<file path="src/rtl/ex_mem_skid.sv">
// ex_mem_skid: two-entry EX/MEM skid buffer with registered in_ready.
// Optional forwarding tap enabled by defining EXMEM_FWD_EN.
module ex_mem_skid #(
    parameter int XLEN = 32,
    parameter int REGW = 5
) (
    input  logic            clk,
    input  logic            rst_n,
    input  logic            flush,
    input  logic            in_valid,
    output logic            in_ready,
    input  logic [XLEN-1:0] in_result,
    input  logic [XLEN-1:0] in_store_data,
    input  logic [XLEN-1:0] in_pc,
    input  logic [REGW-1:0] in_rd,
    input  logic            in_wen,
    input  logic            in_mem_rd,
    input  logic            in_mem_wr,
    input  logic [2:0]      in_funct3,
    output logic            out_valid,
    input  logic            out_ready,
    output logic [XLEN-1:0] out_result,
    output logic [XLEN-1:0] out_store_data,
    output logic [XLEN-1:0] out_pc,
    output logic [REGW-1:0] out_rd,
    output logic            out_wen,
    output logic            out_mem_rd,
    output logic            out_mem_wr,
    output logic [2:0]      out_funct3,
    output logic [1:0]      occ,
    output logic            fwd_valid,
    output logic [REGW-1:0] fwd_rd,
    output logic [XLEN-1:0] fwd_data,
    output logic            fwd_is_load
);

    typedef struct packed {
        logic [XLEN-1:0] result;
        logic [XLEN-1:0] store_data;
        logic [XLEN-1:0] pc;
        logic [REGW-1:0] rd;
        logic            wen;
        logic            mem_rd;
        logic            mem_wr;
        logic [2:0]      funct3;
    } entry_t;

    entry_t     main_q;
    entry_t     main_d;
    entry_t     skid_q;
    entry_t     skid_d;
    entry_t     in_entry;
    logic       main_valid;
    logic       main_valid_d;
    logic       skid_valid;
    logic       skid_valid_d;
    logic       ready_q;
    logic [1:0] occ_q;
    logic [1:0] occ_d;
    logic       push;
    logic       pop;

    assign push = in_valid & ready_q;
    assign pop  = main_valid & out_ready;

    // Pack the incoming beat; writes to x0 are dropped at capture time.
    always_comb begin
        in_entry            = '0;
        in_entry.result     = in_result;
        in_entry.store_data = in_store_data;
        in_entry.pc         = in_pc;
        in_entry.rd         = in_rd;
        in_entry.wen        = in_wen & (in_rd != '0);
        in_entry.mem_rd     = in_mem_rd;
        in_entry.mem_wr     = in_mem_wr;
        in_entry.funct3     = in_funct3;
    end

    // Next-state for both entries; flush wins over every transition.
    always_comb begin
        main_d       = main_q;
        skid_d       = skid_q;
        main_valid_d = main_valid;
        skid_valid_d = skid_valid;
        if (flush) begin
            main_valid_d = 1'b0;
            skid_valid_d = 1'b0;
        end else if (!main_valid) begin
            if (push) begin
                main_d       = in_entry;
                main_valid_d = 1'b1;
            end
        end else if (!skid_valid) begin
            if (push && pop) begin
                main_d = in_entry;
            end else if (push) begin
                skid_d       = in_entry;
                skid_valid_d = 1'b1;
            end else if (pop) begin
                main_valid_d = 1'b0;
            end
        end else if (pop) begin
            main_d       = skid_q;
            skid_valid_d = 1'b0;
        end
        occ_d = {1'b0, main_valid_d} + {1'b0, skid_valid_d};
    end

    // State registers; in_ready and occ are registered alongside the valids.
    always_ff @(posedge clk or negedge rst_n) begin
        if (!rst_n) begin
            main_q     <= '0;
            skid_q     <= '0;
            main_valid <= 1'b0;
            skid_valid <= 1'b0;
            ready_q    <= 1'b1;
            occ_q      <= 2'd0;
        end else begin
            main_q     <= main_d;
            skid_q     <= skid_d;
            main_valid <= main_valid_d;
            skid_valid <= skid_valid_d;
            ready_q    <= !skid_valid_d;
            occ_q      <= occ_d;
        end
    end

    assign in_ready       = ready_q;
    assign occ            = occ_q;
    assign out_valid      = main_valid;
    assign out_result     = main_q.result;
    assign out_store_data = main_q.store_data;
    assign out_pc         = main_q.pc;
    assign out_rd         = main_q.rd;
    assign out_wen        = main_q.wen;
    assign out_mem_rd     = main_q.mem_rd;
    assign out_mem_wr     = main_q.mem_wr;
    assign out_funct3     = main_q.funct3;

`ifdef EXMEM_FWD_EN
    assign fwd_valid   = main_valid & main_q.wen;
    assign fwd_rd      = main_q.rd;
    assign fwd_data    = main_q.result;
    assign fwd_is_load = main_valid & main_q.mem_rd;
`else
    assign fwd_valid   = 1'b0;
    assign fwd_rd      = '0;
    assign fwd_data    = '0;
    assign fwd_is_load = 1'b0;
`endif

endmodule

</file>
<file path="config.mk">
export PLATFORM = ihp-sg13g2
export DESIGN_NAME = ex_mem_skid
export DESIGN_NICKNAME = d
export VERILOG_FILES = /design/src/rtl/ex_mem_skid.sv
export SDC_FILE = /design/constraint.sdc
export NUM_CORES = 1
export LEC_CHECK = 0
export BUFFER_PORTS_ARGS = -buffer_cell sg13g2_buf_2
export CAP_MARGIN = 20
export CORE_ASPECT_RATIO = 1.2
export CORE_MARGIN = 22
export CORE_UTILIZATION = 42
export DETAILED_ROUTE_END_ITERATION = 12
export GPL_TIMING_DRIVEN = 0
export PLACE_DENSITY = 0.66
export SLEW_MARGIN = 5
export SYNTH_ARGS = -nofsm -noshare
export SYNTH_HDL_FRONTEND = slang
export SYNTH_SLANG_ARGS = --single-unit
</file>
<file path="constraint.sdc">
create_clock -name clk -period 3.6 [get_ports clk]
set_input_delay 0.9 -clock clk [delete_from_list [all_inputs] [get_ports clk]]
set_output_delay 0.9 -clock clk [all_outputs]
set_load 0.02 [all_outputs]
</file>
<file path="ihp-sg13g2_excerpts/config.mk">
# Some lines of ihp-sg13g2/config.mk
# The design's config.mk overrides what is set with ?=.
export DONT_USE_CELLS += \
sg13g2_lgcp_1 \
sg13g2_sighold \
sg13g2_slgcp_1 \
sg13g2_dfrbp_2
export MIN_ROUTING_LAYER    ?= Metal2
export MAX_ROUTING_LAYER    ?= Metal5
</file>
<file path="ihp-sg13g2_excerpts/tech.lef">
# Some lines of ihp-sg13g2/lef/sg13g2_tech.lef
LAYER Metal2
  TYPE ROUTING ;
  DIRECTION VERTICAL ;
  PITCH 0.48 ;
  WIDTH 0.20 ;
END Metal2
LAYER Metal3
  TYPE ROUTING ;
  DIRECTION HORIZONTAL ;
  PITCH 0.42 ;
  WIDTH 0.20 ;
END Metal3
LAYER Metal4
  TYPE ROUTING ;
  DIRECTION VERTICAL ;
  PITCH 0.48 ;
  WIDTH 0.20 ;
END Metal4
LAYER Metal5
  TYPE ROUTING ;
  DIRECTION HORIZONTAL ;
  PITCH 0.42 ;
  WIDTH 0.20 ;
END Metal5
# Some lines of ihp-sg13g2/lef/sg13g2_stdcell.lef
SITE CoreSite
  CLASS CORE ;
  SIZE 0.48 BY 3.78 ;
END CoreSite
</file>
<file path="ihp-sg13g2_excerpts/setRC.tcl">
# Some lines of ihp-sg13g2/setRC.tcl
# Resistance in kohm and capacitance in pF, per um of wire. Final timing uses extracted values instead.
set_layer_rc -layer Metal2 -resistance 2.53519E-03 -capacitance 1.69121E-04
set_layer_rc -layer Metal3 -resistance 1.54329E-03 -capacitance 1.82832E-04
set_layer_rc -layer Metal4 -resistance 6.31424E-04 -capacitance 1.66454E-04
set_layer_rc -layer Metal5 -resistance 6.84051E-04 -capacitance 8.57431E-05
set_wire_rc -signal -resistance 2.07259E-03 -capacitance 1.73072E-04
set_wire_rc -clock -resistance 2.48603E-03 -capacitance 1.44812E-04
</file>
<file path="ihp-sg13g2_excerpts/cells.lib">
/* Excerpt of the cell library that the flow read, with its values unchanged. It holds, for a
   selection of cell families, the type with the most instances after synthesis (run 1). Some cells
   of the worst setup path after synthesis (run 1) are included. Some of that path's arcs have their
   delay table, in full. Where several tables fit an arc's edges, the slowest sets its delay; tables
   that set no delay on this path are left out. Further tables are examples, with their first few
   index points only. Other cells, attributes and tables are omitted. */
/* ihp-sg13g2/lib/sg13g2_stdcell_typ_1p20V_25C.lib */
library (sg13g2_stdcell_typ_1p20V_25C) {
  delay_model : table_lookup;
  capacitive_load_unit (1,pf);
  leakage_power_unit : "1pW";
  time_unit : "1ns";
  voltage_unit : "1V";
  input_threshold_pct_fall : 50;
  input_threshold_pct_rise : 50;
  nom_temperature : 25;
  nom_voltage : 1.2;
  output_threshold_pct_fall : 50;
  output_threshold_pct_rise : 50;
  slew_lower_threshold_pct_fall : 20;
  slew_lower_threshold_pct_rise : 20;
  slew_upper_threshold_pct_fall : 80;
  slew_upper_threshold_pct_rise : 80;
  operating_conditions (sg13g2_stdcell_typ_1p20V_25C) {
    process : 1;
    temperature : 25;
    voltage : 1.2;
  }
  power_lut_template (POWER_7x7ds1) {
    variable_1 : input_transition_time;
    variable_2 : total_output_net_capacitance;
  }
  lu_table_template (TIMING_DELAY_7x7ds1) {
    variable_1 : input_net_transition;
    variable_2 : total_output_net_capacitance;
  }
  power_lut_template (passive_POWER_7x1ds1) {
    variable_1 : input_transition_time;
  }
  cell (sg13g2_buf_1) {
    area : 7.2576;
    cell_leakage_power : 110.317;
    pin (X) {
      direction : "output";
      function : "A";
    }
    pin (A) {
      direction : "input";
      capacitance : 0.00226339;
    }
  }
  cell (sg13g2_buf_16) {
    area : 45.36;
    pin (X) {
      direction : "output";
      function : "A";
      timing () {
        related_pin : "A";
        timing_sense : positive_unate;
        timing_type : combinational;
        cell_rise (TIMING_DELAY_7x7ds1) {
          index_1 ("0.0186, 0.0966, 0.174, 0.3294, 0.6408, 1.263, 2.5074");
          index_2 ("0.001, 0.3744, 0.624, 1.0368, 1.728, 2.88, 4.8");
          values ( \
            "0.0559696, 0.129942, 0.174003, 0.246122, 0.366899, 0.567565, 0.901839", \
            "0.09361, 0.168776, 0.212744, 0.284899, 0.405533, 0.606663, 0.940961", \
            "0.118026, 0.195208, 0.238981, 0.311206, 0.431669, 0.632459, 0.966917", \
            "0.153532, 0.234971, 0.278392, 0.350112, 0.470125, 0.670778, 1.00496", \
            "0.20233, 0.294003, 0.336776, 0.408536, 0.527923, 0.72739, 1.06152", \
            "0.267844, 0.375442, 0.419163, 0.490642, 0.60992, 0.808407, 1.14129", \
            "0.357741, 0.487835, 0.534002, 0.609052, 0.728364, 0.926306, 1.25873" \
          );
        }
      }
    }
    pin (A) {
      direction : "input";
      capacitance : 0.0170499;
    }
  }
  cell (sg13g2_dfrbpq_1) {
    area : 48.9888;
    cell_leakage_power : 510.516;
    pin (Q) {
      direction : "output";
      function : "IQ";
    }
    pin (CLK) {
      direction : "input";
      capacitance : 0.00276968;
      internal_power () {
        rise_power (passive_POWER_7x1ds1) {
          index_1 ("0.0186, 0.0966, 0.174");
          values ( \
            "0.0110468, 0.0106605, 0.0106869" \
          );
        }
      }
    }
    pin (D) {
      direction : "input";
      capacitance : 0.00141962;
    }
    pin (RESET_B) {
      direction : "input";
      capacitance : 0.00508666;
    }
    ff (IQ,IQN) {
      clear : "RESET_B'";
      clocked_on : "CLK";
      next_state : "D";
    }
  }
  cell (sg13g2_mux2_1) {
    area : 18.144;
    cell_leakage_power : 246.339;
    pin (X) {
      direction : "output";
      function : "(!S*A0)+(S*A1)";
      timing () {
        related_pin : "S";
        timing_sense : negative_unate;
        timing_type : combinational;
        when : "(A0 * !A1)";
        cell_fall (TIMING_DELAY_7x7ds1) {
          index_1 ("0.0186, 0.0966, 0.174, 0.3294, 0.6408, 1.263, 2.5074");
          index_2 ("0.001, 0.0234, 0.039, 0.0648, 0.108, 0.18, 0.3");
          values ( \
            "0.138607, 0.204684, 0.240811, 0.299048, 0.395457, 0.555442, 0.821987", \
            "0.171992, 0.237997, 0.274246, 0.332492, 0.428918, 0.58914, 0.855724", \
            "0.193266, 0.259153, 0.295551, 0.353757, 0.450214, 0.610351, 0.876965", \
            "0.223782, 0.289763, 0.326061, 0.384371, 0.480781, 0.640974, 0.90745", \
            "0.268417, 0.334422, 0.370815, 0.429111, 0.525507, 0.685743, 0.952196", \
            "0.330238, 0.396961, 0.433315, 0.491585, 0.588106, 0.748273, 1.01484", \
            "0.412935, 0.481315, 0.517845, 0.576458, 0.672935, 0.833431, 1.0999" \
          );
        }
      }
      internal_power () {
        related_pin : "S";
        rise_power (POWER_7x7ds1) {
          index_1 ("0.0186, 0.0966");
          index_2 ("0.001, 0.0234");
          values ( \
            "0.00907677, 0.00945737", \
            "0.00898543, 0.00934673" \
          );
        }
      }
    }
    pin (A0) {
      direction : "input";
      capacitance : 0.00278055;
    }
    pin (A1) {
      direction : "input";
      capacitance : 0.00288461;
    }
    pin (S) {
      direction : "input";
      capacitance : 0.00505031;
    }
  }
}
</file>
## Word-level counts from Yosys, hierarchy flattened

Index checks and enable logic that the tools add are counted.

- Input bits: 112
- Output and inout bits: 150
- Word-level logic and storage cells: 51
- Flip-flop bits (word level): 219

- Mux-type cells: 16
- Eq/ne operators: 2
- Reduce and logical (&&, ||, !) cells: 6
- Bitwise logic cells: 6
- Add/subtract/negate cells: 1

Operators by type and width:

| cell | count |
|---|---|
| 2-to-1 mux 107 bit | 5 |
| 2-to-1 mux 1 bit | 11 |
| AND reduction 5 bit | 1 |
| nonzero test 5 bit | 1 |
| AND reduction 4 bit | 1 |
| AND 1 bit | 3 |
| inequality test 3 x 1 -> 1 bit (second input constant) | 1 |
| inequality test 3 x 2 -> 1 bit (second input constant) | 1 |
| inverter 1 bit | 3 |
| adder 1 x 1 -> 2 bit | 1 |
| nonzero test 2 bit | 1 |
| logical AND 1 bit | 1 |
| logical NOT 1 bit | 1 |

## Longest topological paths before layout

Gate-level depths: netlist (run 1).

- Depth after elaboration: 8
- Mapped depth: 9
- Depth with buffers taken out: 4

## Worst setup path after synthesis (run 1)

No wires, ideal clock.

- Kind: input to register
- Start: input in_valid
- End: register main_q (netlist bit out_pc[18])
- Required time: 3.478 ns
- Path slack: 1.845 ns
- Arrival time: 1.633 ns
- Library setup time: 0.122 ns
- Path buffers: 3
- Cell stages on the path: 7
- Cell sequence: nor2b_1 > nor2_2 > nor3_2 > buf_8 > buf_16 > buf_16 > mux2_1

- Longest elaborated chain between the ends: 4
- Elaborated cells on any way between the ends: 5
- Classes of those cells: 1 x eq/ne; 1 x bitwise; 3 x reduce/logical

Ends and longest elaborated chain:

| item | line | text |
|---|---|---|
| start, declared | 10 | `input logic in_valid,` |
| AND 1 bit * | 63 | `assign push = in_valid & ready_q;` |
| logical AND 1 bit | 94 | `if (push && pop) begin` |
| inequality test 3 x 1 -> 1 bit (no source line) | n/a |  |
| AND reduction 4 bit (no source line) * | n/a |  |
| end signal, assigned | 119 | `main_q <= main_d;` |
| end, declared | 48 | `entry_t main_q;` |

Mark *: on every way between the ends. The rest lies on a longest branch, timed or not.
A chain may end at the register's enable or synchronous reset.

## Worst setup path in the final report (run 1)

- Start: input out_ready
- End: register skid_q[99] in the netlist's numbering

- Longest elaborated chain between the ends: 4

Ends and longest elaborated chain:

| item | line | text |
|---|---|---|
| start, declared | 21 | `input logic out_ready,` |
| AND 1 bit | 64 | `assign pop = main_valid & out_ready;` |
| logical AND 1 bit | 94 |  |
| inverter 1 bit (no source line) | n/a |  |
| AND reduction 5 bit (no source line) | n/a |  |
| end signal, assigned | 120 | `skid_q <= skid_d;` |
| end, declared | 50 | `entry_t skid_q;` |

Every way passes these cells.

## Cells and area after synthesis (run 1), for the excerpt's cell types

Cells by type:

| cell | count | area of all instances (µm²) |
|---|---|---|
| mux2_1 | 319 | 5787.9 |
| dfrbpq_1 | 219 | 10728.5 |
| buf_1 | 40 | 290.3 |
| buf_16 | 4 | 181.4 |
| other types (17) | 60 | 749.3 |
| total | 642 | 17737.5 |

## Worst setup path after synthesis (run 1), arc by arc

No wires, ideal clock.

- Kind: input to register
- Input arrival: 0.9000 ns

Arc by arc:

| cell | pins | transitions | input slew (ns) | load (pF) | arc delay (ns) |
|---|---|---|---|---|---|
| nor2b_1 | B_N to Y | rise to rise | 0.0000 | 0.0150 | 0.1456 |
| nor2_2 | A to Y | rise to fall | 0.1413 | 0.0054 | 0.0671 |
| nor3_2 | C to Y | fall to rise | 0.0421 | 0.0087 | 0.0885 |
| buf_8 | A to X | rise to rise | 0.0934 | 0.0783 | 0.1228 |
| buf_16 | A to X | rise to rise | 0.0542 | 0.0877 | 0.0904 |
| buf_16 | A to X | rise to rise | 0.0369 | 0.0510 | 0.0748 |
| mux2_1 | S to X | rise to fall | 0.0274 | 0.0014 | 0.1436 |

- Arrival time: 1.6328 ns
- Required time: 3.4779 ns
- Path slack: 1.8451 ns

==> results of run 1 <==
-- power groups by stage --
stage	Clock [mW]	Combinational (mW)	Sequential [mW]
3_3_place_gp	0	0.964	4.32
2_1_floorplan	0	0.465	4.39
3_5_place_dp	0	1.00	4.29
4_1_cts	1.98	0.997	4.27
5_1_grt	2.06	1.06	4.32
6_report	1.95	0.984	4.27
-- routing by layer --
layer / vias up / wire, microns / track usage
Metal5: - / 0 / 0
Metal4: 0 / 99 / 0
Metal3: 12 / 17700 / 0.134
Metal2: 2688 / 18000 / 0.169
Metal1: 3135 / - / -
-- cells in the mapped netlist --
cell and number:
nand2_1 2, buf_4 2, mux2_1 319, nor3_2 1, nor2b_1 3, buf_2 17, dfrbpq_1 219, nor3_1 1
nor2_2 1, a22oi_1 1, inv_1 2, buf_8 13, or4_1 2, buf_16 4, nor2_1 2, nand2b_1 2
and2_1 2, o21ai_1 5, buf_1 40, a21oi_1 3, tielo 1
-- cell type report --
class                      instances  area share
buffer                            76      0.0437
clock buffer                      34      0.0652
inverter                           2    0.000495
multi-input combinational        344       0.274
sequential                       219       0.488
tie                               39      0.0129
timing repair buffer             295       0.116
-- worst paths after layout --
check | startpoint | end | slack, ns | depth (start not counted)
setup / recovery | out_ready | skid_q[99]$_DFFE_PN0P_ | 1.23 | 10
hold / removal | skid_q[5]$_DFFE_PN0P_ | skid_q[5]$_DFFE_PN0P_ | 0.29 | 2
setup reg to reg | out_valid$_DFF_PN0_ | out_pc[24]$_DFFE_PN0P_ | 1.37 | 12
hold reg to reg | skid_q[5]$_DFFE_PN0P_ | skid_q[5]$_DFFE_PN0P_ | 0.29 | 2
max in group asynchronous | rst_n | skid_q[103]$_DFFE_PN0P_ | 1.70 | 6
min in group asynchronous | rst_n | skid_q[29]$_DFFE_PN0P_ | 1.13 | 3
-- flip-flops by register name, summed over array words and instances (netlist names), 2 cells and up --
signal and count:
out_funct3 3, out_store_data 32, skid_q 107, out_pc 32
out_result 32, out_rd 5, occ 2
-- worst max-delay path, stage by stage --
cell	delay (ns)
buf_2	0.07
nand2b_1	0.09
or4_1	0.09
buf_4	0.10
buf_1	0.25
buf_8	0.16
buf_1	0.24
buf_4	0.18
buf_1	0.23
mux2_1	0.22
-- kinds of logic (layout without fill, tap and decap cells) --
logic type             Yosys count  after routing  share of synthesized area
buffers and inverters           78            407                     0.0548
multiplexers                   319            319                      0.326
AND/OR/NAND/NOR                 16             16                    0.00890
other                            1             39                   0.000409
flip-flops                     219            219                      0.605
AO/OA/AOI/OAI                    9              9                    0.00470
-- per-stage QoR --
step	instance area (sq um)	utilization	std cells
final	22000	0.527	1009
after floorplan	18000	-	680
after CTS	22000	0.527	1009
after detailed placement	20600	0.492	975
after global placement	20000	0.480	902
after global routing	22000	0.527	1009
==> flow_metrics.env, run 1 <==
export IMPL_vias_per_cell=5.78
export IMPL_pwr_share_clk=0.271
export IMPL_tns_ns=0
export IMPL_routed_via_count=5835
export IMPL_setup_viol=0
export IMPL_p_per_area_nw_per_um2=328
export IMPL_grt_first_pass_wirelength_microns=52400
export IMPL_min_period_ns=2.37
export IMPL_port_buffers=222
export IMPL_path_clk_slew_ns=0.03
export IMPL_routabilityCongestion=0.573
export IMPL_drc_errors=0
export IMPL_start_kind="input port"
export IMPL_grt_pass1_vias=6762
export IMPL_clk_latency_ns=0.30
export IMPL_cts_resized=0
export IMPL_drv_fanout=0
export IMPL_critPathMaxFanout=8
export IMPL_cts_sinks=219
export IMPL_run_status="finished, final reports clean"
export IMPL_pwr_share_seq=0.592
export IMPL_multiInputGateArea_sq_um=6030
export IMPL_final_layout_size_suffix_gt1_frac=0.291
export IMPL_pin_count=262
export IMPL_holdWs_ns=0.290
export IMPL_final_cell_mix="319 x mux2_1, 239 x buf_2, 219 x dfrbpq_1, 113 x buf_1, 39 x tielo"
export IMPL_cp_required_ns=3.78
export IMPL_p_comb_frac=0.137
export IMPL_area_growth_pct=24.0
export IMPL_p_leak_nw=1430
export IMPL_nFillCells=2129
export IMPL_cts_tree="built"
export IMPL_drt_iter0_drc=193
export IMPL_yosys_area_top_type="dfrbpq_1"
export IMPL_peakVddDrop_v=0.00336
export IMPL_antenna_cells=0
export IMPL_rows=59
export IMPL_seq_area_sq_um=10700
export IMPL_grt_ovfl_total=0
export IMPL_first_pass_iters=6
export IMPL_htree_levels=2
export IMPL_finalWirelength_microns=35900
export IMPL_clockBufferDepth=3
export IMPL_fp_dieArea_sq_um=62300
export IMPL_wire_per_inst_microns=35.5
export IMPL_max_freq_mhz=422
export IMPL_slew_violations=0
export IMPL_drv_cap=0
export IMPL_grtUsageTotal=0.0749
export IMPL_tap_cell_count=0
export IMPL_synthCells=642
export IMPL_endpoint_kind="flip-flop"
export IMPL_netlist_area_sq_um=17700
export IMPL_grt_antenna_before_repair=0
export IMPL_synth_distinct_cells=21
export IMPL_final_common_cell="mux2_1"
export IMPL_power_switching_mw=1.32
export IMPL_synth_area_leaders="dfrbpq_1 60%, mux2_1 33%, buf_8 1.7%"
export IMPL_layout_setup_ws_ns=1.23
export IMPL_die_height_microns=269
export IMPL_cts_setup_buffers=0
export IMPL_fin_skew_ns=0.00597
export IMPL_pre_cts_ws_ns=0.874
export IMPL_core_area_sq_um=41700
export IMPL_worstSetupPathType="input port to flip-flop"
export IMPL_p_int_mw=5.88
export IMPL_rsz0062_at_grt="no"
export IMPL_ys_seq_elements=219
export IMPL_initial_core_util=0.425
export IMPL_switching_share=0.183
export IMPL_yosys_area_top_type_share=0.605
export IMPL_nets=1122
export IMPL_hold_buffers=0
export IMPL_slew_headroom=0.840
export IMPL_avgSynthCellArea_sq_um=27.6
export IMPL_cts_buffers=33
export IMPL_ant_nets=0
export IMPL_hold_path_class="flip-flop to flip-flop"
export IMPL_fp_dieW_microns=232
export IMPL_dp_hpwl_microns=28500
export IMPL_period_share=0.658
export IMPL_tightest_slew_ns=0.400
export IMPL_grt_max_degree=9
export IMPL_hold_viol_final=0
export IMPL_ys_warn_count=1
export IMPL_totalPowerFinal_mw=7.20
export IMPL_cts_root_buffer="buf_8"
export IMPL_ys_seq_area_frac=0.605
export IMPL_crit_arrival_ns=2.55
No activity file was read; power rests on OpenSTA's default activity.
==> run 2, diff against run 1 <==
--- a/config.mk
+++ b/config.mk
@@ -5,6 +5,7 @@
 export SDC_FILE = /design/constraint.sdc
 export NUM_CORES = 1
 export LEC_CHECK = 0
+export ABC_AREA = 1
 export BUFFER_PORTS_ARGS = -buffer_cell sg13g2_buf_2
 export CAP_MARGIN = 20
 export CORE_ASPECT_RATIO = 1.2
==> constraint.sdc (replaced) <==
create_clock -name clk -period 2.48 [get_ports clk]
set_input_delay 0.62 -clock clk [delete_from_list [all_inputs] [get_ports clk]]
set_output_delay 0.62 -clock clk [all_outputs]
set_load 0.02 [all_outputs]
==> flow_metrics.env, run 2 <==
export IMPL_slew_headroom=0.775
export IMPL_nets=1616
export IMPL_synth_area_leaders="dfrbpq_1 59%, o21ai_1 16%, nand2_1 13%"
export IMPL_rows=60
export IMPL_port_buffers=222
export IMPL_peakVddDrop_v=0.00826
export IMPL_wire_per_inst_microns=29.3
export IMPL_endpoint_kind="flip-flop"
export IMPL_totalPowerFinal_mw=10.3
export IMPL_synthTopCellsByCount="327 x nand2_1, 319 x o21ai_1, 219 x dfrbpq_1"
export IMPL_crit_slowest_cell="buf_1"
export IMPL_synth_main_ff_cell="dfrbpq_1"
export IMPL_period_share=0.741
export IMPL_placed_area_sq_um=21300
export IMPL_synthSimpleGateAreaFrac=0.138
export IMPL_first_pass_iters=5
export IMPL_synth_distinct_cells=16
export IMPL_ant_nets=0
export IMPL_cts_setup_buffers=0
export IMPL_drc_errors=0
export IMPL_start_kind="input port"
export IMPL_top_register="skid_q"
export IMPL_pin_count=262
export IMPL_clockBufferDepth=3
export IMPL_grtUsageTotal=0.0892
export IMPL_die_height_microns=272
export IMPL_final_cell_mix="327 x nand2_1, 319 x o21ai_1, 242 x buf_2, 219 x dfrbpq_1, 154 x buf_1"
export IMPL_crit_arrival_ns=2.00
export IMPL_fin_skew_ns=0.00594
export IMPL_holdWs_ns=0.284
export IMPL_grtUsagemetal2=0.232
export IMPL_multiInputGateArea_sq_um=5430
export IMPL_cts_buffers=33
export IMPL_initial_core_util=0.423
export IMPL_design_area_sq_um=22700
export IMPL_htree_levels=2
export IMPL_timing_rr_end="skid_q[90]$_DFFE_PN0P_"
export IMPL_cts_root_buffer="buf_8"
export IMPL_routed_via_count=8557
export IMPL_drt_iter0_drc=380
export IMPL_final_common_cell="nand2_1"
export IMPL_grt_antenna_before_repair=0
export IMPL_grt_ovfl_total=0
export IMPL_synth_comb_area_leader="compound AO/OA/AOI/OAI gates"
export IMPL_grt_max_degree=9
export IMPL_rsz0062_at_grt="no"
export IMPL_hold_path_class="flip-flop to flip-flop"
export IMPL_r2r_start="out_valid$_DFF_PN0_"
export IMPL_path_cells="buf_2, nand2_2, nor2_1, nand3_1, buf_4, buf_8, buf_1, buf_8, buf_1, nand2_1, o21ai_1"
export IMPL_p_per_area_nw_per_um2=454
export IMPL_cts_resized=0
export IMPL_avgSynthCellArea_sq_um=16.5
export IMPL_top_usage_layer="Metal2"
export IMPL_synth_mux_area_frac=0
export IMPL_crit_cells=11
export IMPL_yosysMostFrequentCell="nand2_1"
export IMPL_setup_viol=0
export IMPL_tap_cell_count=0
export IMPL_min_period_ns=1.84
export IMPL_min_to="out_result[0]$_DFFE_PN0P_"
export IMPL_yosys_area_top_type="dfrbpq_1"
export IMPL_core_area_sq_um=43100
export IMPL_metal4_usage=0.000971
export IMPL_hold_viol_final=0
export IMPL_path_clk_slew_ns=0.03
export IMPL_synthCells=1105
export IMPL_slew_violations=0
export IMPL_run_status="finished, final reports clean"
export IMPL_tightest_slew_ns=0.563
export IMPL_clk_latency_ns=0.30
export IMPL_ys_seq_elements=219
export IMPL_max_freq_mhz=544
export IMPL_cp_top_family="buffers and inverters"
export IMPL_nFillCells=2454
export IMPL_routabilityCongestion=0.560
export IMPL_netlist_area_sq_um=18200
export IMPL_fp_dieW_microns=234
export IMPL_yosys_area_top_type_share=0.588
export IMPL_max_stage_delay_ns=0.44
export IMPL_cp_num_buf_inv=6
export IMPL_finalWirelength_microns=44000
export IMPL_worstSetupPathType="input port to flip-flop"
export IMPL_final_layout_size_suffix_gt1_frac=0.214
export IMPL_p_leak_nw=1420
export IMPL_final_util=0.527
export IMPL_hp_start="out_result[0]$_DFFE_PN0P_"
export IMPL_grt_pass1_vias=8882
export IMPL_drv_cap=0
export IMPL_vias_per_cell=5.69
export IMPL_antenna_cells=0
export IMPL_cp_required_ns=2.64
export IMPL_ff2ff_setup_slack_ns=0.80
export IMPL_cts_sinks=219
export IMPL_hold_buffers=0
export IMPL_drv_fanout=0
export IMPL_ys_seq_area_frac=0.588
export IMPL_seq_area_sq_um=10700
export IMPL_ys_warn_count=1
export IMPL_cts_tree="built"
export IMPL_synth_xor_area_frac=0
export IMPL_critPathMaxFanout=8
export IMPL_fp_dieArea_sq_um=63800
export IMPL_reg2regPathDepth=9
export IMPL_area_growth_pct=24.5
export IMPL_grt_first_pass_wirelength_microns=65000
export IMPL_largest_reg_flops=107
export IMPL_grt_use_metal3=0.135
export IMPL_dp_hpwl_microns=34600
export IMPL_synth_compound_area_share=0.159
export IMPL_whs_path_depth=2
==> run 2: cell count changes in the layout (fill, tap and decap cells not counted), sizes merged, moves of 3 or more <==
cell / previous run / this run
buf: 405 / 471
nor2: 3 / 11
nand3: 0 / 3
inv: 2 / 109
o21ai: 5 / 319
mux2: 319 / 0
nand2: 2 / 330
==> run 2: layout make-up <==
cell class	count	share of cell area
Sequential cell	219	0.472
Multi-Input combinational cell	665	0.239
Timing Repair Buffer	326	0.122
Buffer	111	0.0652
Clock buffer	34	0.0631
Inverter	109	0.0263
Tie cell	39	0.0125
==> run 2: worst reg2reg max path, stage delays in order, from the launching register on <==
cell	delay, ns
dfrbpq_1	0.21
nor2b_2	0.11
nand3_1	0.05
buf_4	0.12
buf_8	0.09
buf_1	0.44
buf_8	0.20
buf_1	0.17
nand2_1	0.09
o21ai_1	0.06
==> run 2: layer usage <==
metal / share of wire / wire length, microns
Metal3: 0.43 / 18800
Metal2: 0.55 / 24200
Metal5: 0 / 0
Metal4: 0.022 / 985
==> run 2: worst max path at each step <==
| stage | start | end | slack (ns) |
|---|---|---|---|
| 2_1_floorplan | in_valid | skid_q[0]$_DFFE_PN0P_ | 1.21 |
| 3_3_place_gp | rst_n | out_store_data[29]$_DFFE_PN0P_ | -1.11 |
| 3_5_place_dp | in_valid | skid_q[96]$_DFFE_PN0P_ | 0.31 |
| 4_1_cts | in_valid | skid_q[96]$_DFFE_PN0P_ | 0.62 |
| 5_1_grt | in_valid | skid_q[96]$_DFFE_PN0P_ | 0.51 |
| 6_report | in_valid | skid_q[90]$_DFFE_PN0P_ | 0.64 |
==> run 2: cells by family after synthesis <==
kind of cell	count (synthesis)
AO/OA/AOI/OAI	320
other	1
flip-flops	219
AND/OR/NAND/NOR	345
buffers and inverters	220
==> run 2: report_power, final <==
group	total (mW)	switching, mW	internal [mW]
Sequential	6.10	0.262	5.84
Clock	2.86	1.02	1.84
Combinational	1.35	0.808	0.540
==> run 2: stage by stage <==
stage | cells | setup WS, ns | TNS (ns)
floorplan | 1143 | 1.21 | 0
detailed placement | 1469 | 0.311 | 0
global placement | 1365 | -1.11 | -226.75
CTS | 1503 | 0.618 | 0
finish | 1503 | 0.641 | 0
global route | 1503 | 0.515 | 0
